File: config.mk
export PLATFORM = asap7
export DESIGN_NAME = seq_signed_rem_div
export DESIGN_NICKNAME = d
export VERILOG_FILES = /design/src/rtl/seq_signed_rem_div.sv
export SDC_FILE = /design/constraint.sdc
export NUM_CORES = 1
export LEC_CHECK = 0
export BUFFER_PORTS_ARGS = -buffer_cell BUFx2_ASAP7_75t_R
export CORE_AREA = 1 1 6.2 7.4
export CORNER = TC
export DETAILED_ROUTE_END_ITERATION = 12
export DIE_AREA = 0 0 7.2 8.4
export HOLD_SLACK_MARGIN = 2.0
export PLACE_DENSITY = 0.71
export RECOVER_POWER = 100
export SLEW_MARGIN = 20
export SYNTH_ARGS = -nofsm -noshare
export SYNTH_HDL_FRONTEND = slang
export SYNTH_SLANG_ARGS = --single-unit
File: constraint.sdc
# times in ps, capacitances in fF
create_clock -name clk -period 330 [get_ports clk]
set_input_delay 16.5 -clock clk [delete_from_list [all_inputs] [get_ports clk]]
set_output_delay 16.5 -clock clk [all_outputs]
set_load 10 [all_outputs]
File: src/rtl/seq_signed_rem_div.sv
// rtl/seq_signed_rem_div.sv - multi-cycle sign-magnitude divider with quotient, remainder and divide-by-zero flag
//
// Purpose: restoring division of sign-magnitude operands, one quotient bit per
// clock, MSB first. One division in flight at a time.
// Ports:
//   clk         rising-edge clock
//   rst         asynchronous active-high reset
//   start       request; accepted only in IDLE or DONE
//   numerator   sign-magnitude dividend, sampled on accepted start
//   denominator sign-magnitude divisor, sampled on accepted start
//   busy        high while iterating
//   done        level, high while results are valid
//   quotient    sign-magnitude quotient
//   remainder   sign-magnitude remainder (takes the dividend's sign)
//   divbyzero   divisor magnitude was zero on the last completed division
module seq_signed_rem_div #(
  parameter int WIDTH = 3
) (
  input  logic             clk,
  input  logic             rst,
  input  logic             start,
  input  logic [WIDTH-1:0] numerator,
  input  logic [WIDTH-1:0] denominator,
  output logic             busy,
  output logic             done,
  output logic [WIDTH-1:0] quotient,
  output logic [WIDTH-1:0] remainder,
  output logic             divbyzero
);

  localparam int M  = WIDTH - 1;
  localparam int CW = $clog2(WIDTH);
  localparam logic [CW-1:0] CNT_INIT = CW'(M);
  localparam logic [CW-1:0] CNT_ONE  = CW'(1);

  typedef enum logic [1:0] {
    S_IDLE = 2'd0,
    S_BUSY = 2'd1,
    S_DONE = 2'd2
  } state_t;

  state_t         state_q, state_d;
  logic           num_sign_q, num_sign_d;
  logic           den_sign_q, den_sign_d;
  logic [M-1:0]   den_mag_q, den_mag_d;
  logic [M-1:0]   dvd_q, dvd_d;      // dividend magnitude, shifted out MSB first
  logic [M-1:0]   acc_q, acc_d;      // partial remainder, always < den_mag_q
  logic [M-1:0]   quo_q, quo_d;      // quotient bits collected so far
  logic [CW-1:0]  cnt_q, cnt_d;
  logic           busy_q, busy_d;
  logic           done_q, done_d;
  logic [WIDTH-1:0] quotient_q, quotient_d;
  logic [WIDTH-1:0] remainder_q, remainder_d;
  logic           divbyzero_q, divbyzero_d;

  // One restoring step. The shifted value needs M+1 bits; since acc < den,
  // a set top bit guarantees the trial subtraction succeeds and fits in M bits.
  logic [M:0]   shifted;
  logic [M:0]   trial;
  logic         step_bit;
  logic [M-1:0] acc_step;
  logic [M-1:0] quo_step;

  always_comb begin
    shifted  = {acc_q, dvd_q[M-1]};
    trial    = shifted - {1'b0, den_mag_q};
    step_bit = ~trial[M];
    acc_step = step_bit ? trial[M-1:0] : shifted[M-1:0];
    quo_step = {quo_q[M-2:0], step_bit};
  end

  always_comb begin
    state_d     = state_q;
    num_sign_d  = num_sign_q;
    den_sign_d  = den_sign_q;
    den_mag_d   = den_mag_q;
    dvd_d       = dvd_q;
    acc_d       = acc_q;
    quo_d       = quo_q;
    cnt_d       = cnt_q;
    busy_d      = busy_q;
    done_d      = done_q;
    quotient_d  = quotient_q;
    remainder_d = remainder_q;
    divbyzero_d = divbyzero_q;

    case (state_q)
      S_IDLE, S_DONE: begin
        if (start) begin
          num_sign_d = numerator[M];
          den_sign_d = denominator[M];
          den_mag_d  = denominator[M-1:0];
          dvd_d      = numerator[M-1:0];
          acc_d      = '0;
          quo_d      = '0;
          cnt_d      = CNT_INIT;
          done_d     = 1'b0;
          if (denominator[M-1:0] == '0) begin
            // +0 and -0 divisors finish immediately; dividend passes through as-is
            state_d     = S_DONE;
            done_d      = 1'b1;
            divbyzero_d = 1'b1;
            quotient_d  = '0;
            remainder_d = numerator;
          end else begin
            state_d = S_BUSY;
            busy_d  = 1'b1;
          end
        end
      end
      S_BUSY: begin
        acc_d = acc_step;
        quo_d = quo_step;
        dvd_d = {dvd_q[M-2:0], 1'b0};
        cnt_d = cnt_q - CNT_ONE;
        if (cnt_q == CNT_ONE) begin
          state_d     = S_DONE;
          busy_d      = 1'b0;
          done_d      = 1'b1;
          divbyzero_d = 1'b0;
          // zero magnitudes never carry a sign bit
          quotient_d  = {(|quo_step) & (num_sign_q ^ den_sign_q), quo_step};
          remainder_d = {(|acc_step) & num_sign_q, acc_step};
        end
      end
      default: begin
        state_d = S_IDLE;
        busy_d  = 1'b0;
        done_d  = 1'b0;
      end
    endcase
  end

  always_ff @(posedge clk or posedge rst) begin
    if (rst) begin
      state_q     <= S_IDLE;
      num_sign_q  <= 1'b0;
      den_sign_q  <= 1'b0;
      den_mag_q   <= '0;
      dvd_q       <= '0;
      acc_q       <= '0;
      quo_q       <= '0;
      cnt_q       <= '0;
      busy_q      <= 1'b0;
      done_q      <= 1'b0;
      quotient_q  <= '0;
      remainder_q <= '0;
      divbyzero_q <= 1'b0;
    end else begin
      state_q     <= state_d;
      num_sign_q  <= num_sign_d;
      den_sign_q  <= den_sign_d;
      den_mag_q   <= den_mag_d;
      dvd_q       <= dvd_d;
      acc_q       <= acc_d;
      quo_q       <= quo_d;
      cnt_q       <= cnt_d;
      busy_q      <= busy_d;
      done_q      <= done_d;
      quotient_q  <= quotient_d;
      remainder_q <= remainder_d;
      divbyzero_q <= divbyzero_d;
    end
  end

  assign busy      = busy_q;
  assign done      = done_q;
  assign quotient  = quotient_q;
  assign remainder = remainder_q;
  assign divbyzero = divbyzero_q;

endmodule

==> qor.yml <==
synthesis:
  ys_ff_latch: 21
  synthSimpleGateAreaFrac_pct: 14.7
  synth_top_area_share_pct: 51.6
  ys.warnings.count: 1
  synthFlopType: "DFFASRHQNx1"
  yosysTopAreaCell: "DFFASRHQNx1"
  synthAdderAreaFrac_pct: 1.32
  synth.distinct_cells: 26
  synthCells: 104
  synth_area_per_cell_um2: 0.148
  synth_compound_gate_area_share_pct: 22.9
  synth_comb_area_leader: "compound AO/OA/AOI/OAI gates"
  synthXorXnorAreaFrac_pct: 2.17
  synthesis.area_um2: 15.4
  yosys-top-cells-area: "DFFASRHQNx1, NAND2x1, INVx1"
  async_flop_share_pct: 100
  seq_area_frac_synth_pct: 51.6
run:
  drv_cap: 0
setup_path:
  cp_data_arrival_time_ps: 344
  cp-end-kind: "register"
  worstSetupStartpointType: "register"
  critical_path_class: "register to register"
  cp_max_fo: 7
  required_ps: 362
sta:
  min_period_ps: 312
  finClkSkew_ps: 4.00
  relSlewSlack_pct: 45.3
  fmax_ghz: 3.20
  finalCritPeriodShare_pct: 94.7
  setup_ws_ps: 17.6
  worst_pin_slew_ps: 175
  tns_ps: 0
  rsz0062_at_grt: "false"
  slew_violations: 0
  hold_violations: 0
  setup-violations-final: 0
routing:
  dr.pass1.iters: 2
  wirelength_um: 262
  vias: 1048
  drt_iter0_markers: 48
  avgRoutedWirePerCell_um: 1.32
  viasPerCell: 5.27
  final_antenna_net_count: 0
  drc: 0
cells_and_area:
  finalNonFillerCells: 199
  drive_above_1_share_pct: 30.7
  stdcell_area_um2: 19.8
  multiInputGateArea_um2: 6.34
  areaGrowthSynthToFinish_pct: 28.2
  nets: 164
  post-route-util_pct: 62.2
  fillers: 169
  regArea_um2: 7.96
  n_antenna_cell: 0
die:
  ios: 18
  initial_core_util_pct: 48.5
  die_h_um: 8.40
  rows: 23
  chipWidth_um: 7.20
  die_area_um2: 60.5
  core_um2: 31.9
clock_network:
  cts_resized: 0
  clock_latency_ps: 46
  clock_sink_count: 21
  cts_tree: "built"
  htree_levels: 1
  clockBufferDepth: 2
  cts_made_buffers: 3
  clk_pin_slew_worst_paths_ps: 34
  cts_root_buffer: "BUFx2"
placement:
  placedInstanceArea_um2: 18.9
  dpl.cell_count: 187
  detailed_place_hpwl_um: 207
  gp_congestion: 0.479
  pre_cts_slack_ps: 15.0
  portBuffers: 17
power:
  leakage_nw: 11.5
  peakVddDrop_uv: 12700
  p_per_area_nw_per_um2: 23600
min_path:
  min_path_type: "input pin to register"
outcome:
  status: "finished, final reports clean"
global_routing:
  grt_max_degree: 22
  grt.total_usage_pct: 5.80
  overflow: 0
  grt_pass1_vias: 997
  grt_pass1_wl_um: 444
through the flow:
| stage | total power (W) | hold slack (ps) |
|---|---|---|
| finish | 0.000467 | 4.38 |
| detailed placement | 0.000436 | 43.6 |
| CTS | 0.000470 | 2.58 |
| floorplan | 0.000394 | 22.3 |
| global placement | 0.000431 | 44.0 |
| global route | 0.000485 | 3.11 |
cells in the mapped netlist (all sizes together), types with 3 or more instances:
cell,count
INV,20
DFFASRHQN,21
AOI21,3
OAI21,5
OR3,6
AO21,6
NOR2,3
BUF,3
NAND2,11
OA21,7
cells in the final DEF, fill, tap and decap left out:
| master | netlist | final |
|---|---|---|
| AO32x1 | 1 | 1 |
| OAI22x1 | 2 | 2 |
| NAND2x1 | 11 | 11 |
| OA22x2 | 1 | 1 |
| NOR2x1 | 3 | 3 |
| AOI21x1 | 3 | 3 |
| INVx1 | 20 | 20 |
| OAI21x1 | 5 | 5 |
| BUFx2 | 3 | 30 |
| AND4x1 | 1 | 1 |
| BUFx3 | 0 | 2 |
| FAx1 | 1 | 1 |
| OR3x1 | 6 | 6 |
| TIEHIx1 | 1 | 21 |
| AND2x2 | 2 | 2 |
| AO22x1 | 1 | 1 |
| AO21x1 | 6 | 6 |
| AO33x2 | 1 | 1 |
| NOR3x1 | 1 | 1 |
| XOR2x2 | 1 | 1 |
| AND3x1 | 1 | 1 |
| OA21x2 | 7 | 7 |
| AOI22x1 | 1 | 1 |
| DFFASRHQNx1 | 21 | 21 |
| OA211x2 | 2 | 2 |
| XNOR2x1 | 1 | 1 |
| OA33x2 | 1 | 1 |
where the power goes:
part / internal, W / switching (W) / leakage, nW
Clock: 0.0000124 / 0.0000219 / 0.273
Combinational: 0.000106 / 0.000169 / 7.55
Sequential: 0.000127 / 0.0000310 / 3.71
Total: 0.000245 / 0.000222 / 11.5
area by class of cell:
class,count,share of cell area [%]
Sequential cell,21,40.2
Multi-Input combinational cell,59,32.0
Timing Repair Buffer,28,10.5
Tap cell,46,6.77
Tie cell,21,4.64
Inverter,20,4.42
Clock buffer,4,1.47
registers in the layout, summed over array words and instances, names as in the netlist:
signal and count:
quotient 3, remainder 3, acc_q 2, cnt_q 2, den_mag_q 2, dvd_q 2
busy 1, den_sign_q 1, divbyzero 1, done 1, num_sign_q 1, quo_q 1
state_q 1
worst max-delay path, cell delays in order, from the launching register on:
cell and delay, ps:
DFFASRHQNx1 73, INVx1 22, FAx1 28, XNOR2x1 45, OA21x2 35, OR3x1 37, OA211x2 44, AOI21x1 13
logic make-up (layout without fill, tap and decap cells):
family,after synthesis,in the layout
simple gates,25,25
other cells,1,21
buf+inv,23,52
fa+ha+maj,1,1
flops,21,21
xor+xnor,2,2
compound gates,31,31
layer usage:
layer | vias up | wire length [µm] | track usage [%]
M1 | 416 | - | -
M2 | 573 | 98 | 12.5
M3 | 47 | 134 | 12.0
M4 | 12 | 19 | 1.47
M5 | 0 | 9 | 2.34
M6 | 0 | 0 | 0
M7 | - | 0 | 0
worst paths after layout:
check	slack, ps	from	cells after the start	to
max in group asynchronous	292	rst	2	dvd_q[1]
min	4	numerator[0]	4	dvd_q[0]
min in group asynchronous	8	rst	2	divbyzero
max	18	acc_q[0]	7	remainder[0]
min reg2reg	55	quotient[1]	1	quotient[1]
max reg2reg	18	acc_q[0]	7	remainder[0]
repair_timing:
action	4_1_cts	5_1_grt
hold buffers	7	1
hold endpoints to repair	8	1
setup buffers	0	0
No activity file was read; power rests on OpenSTA's default activity.
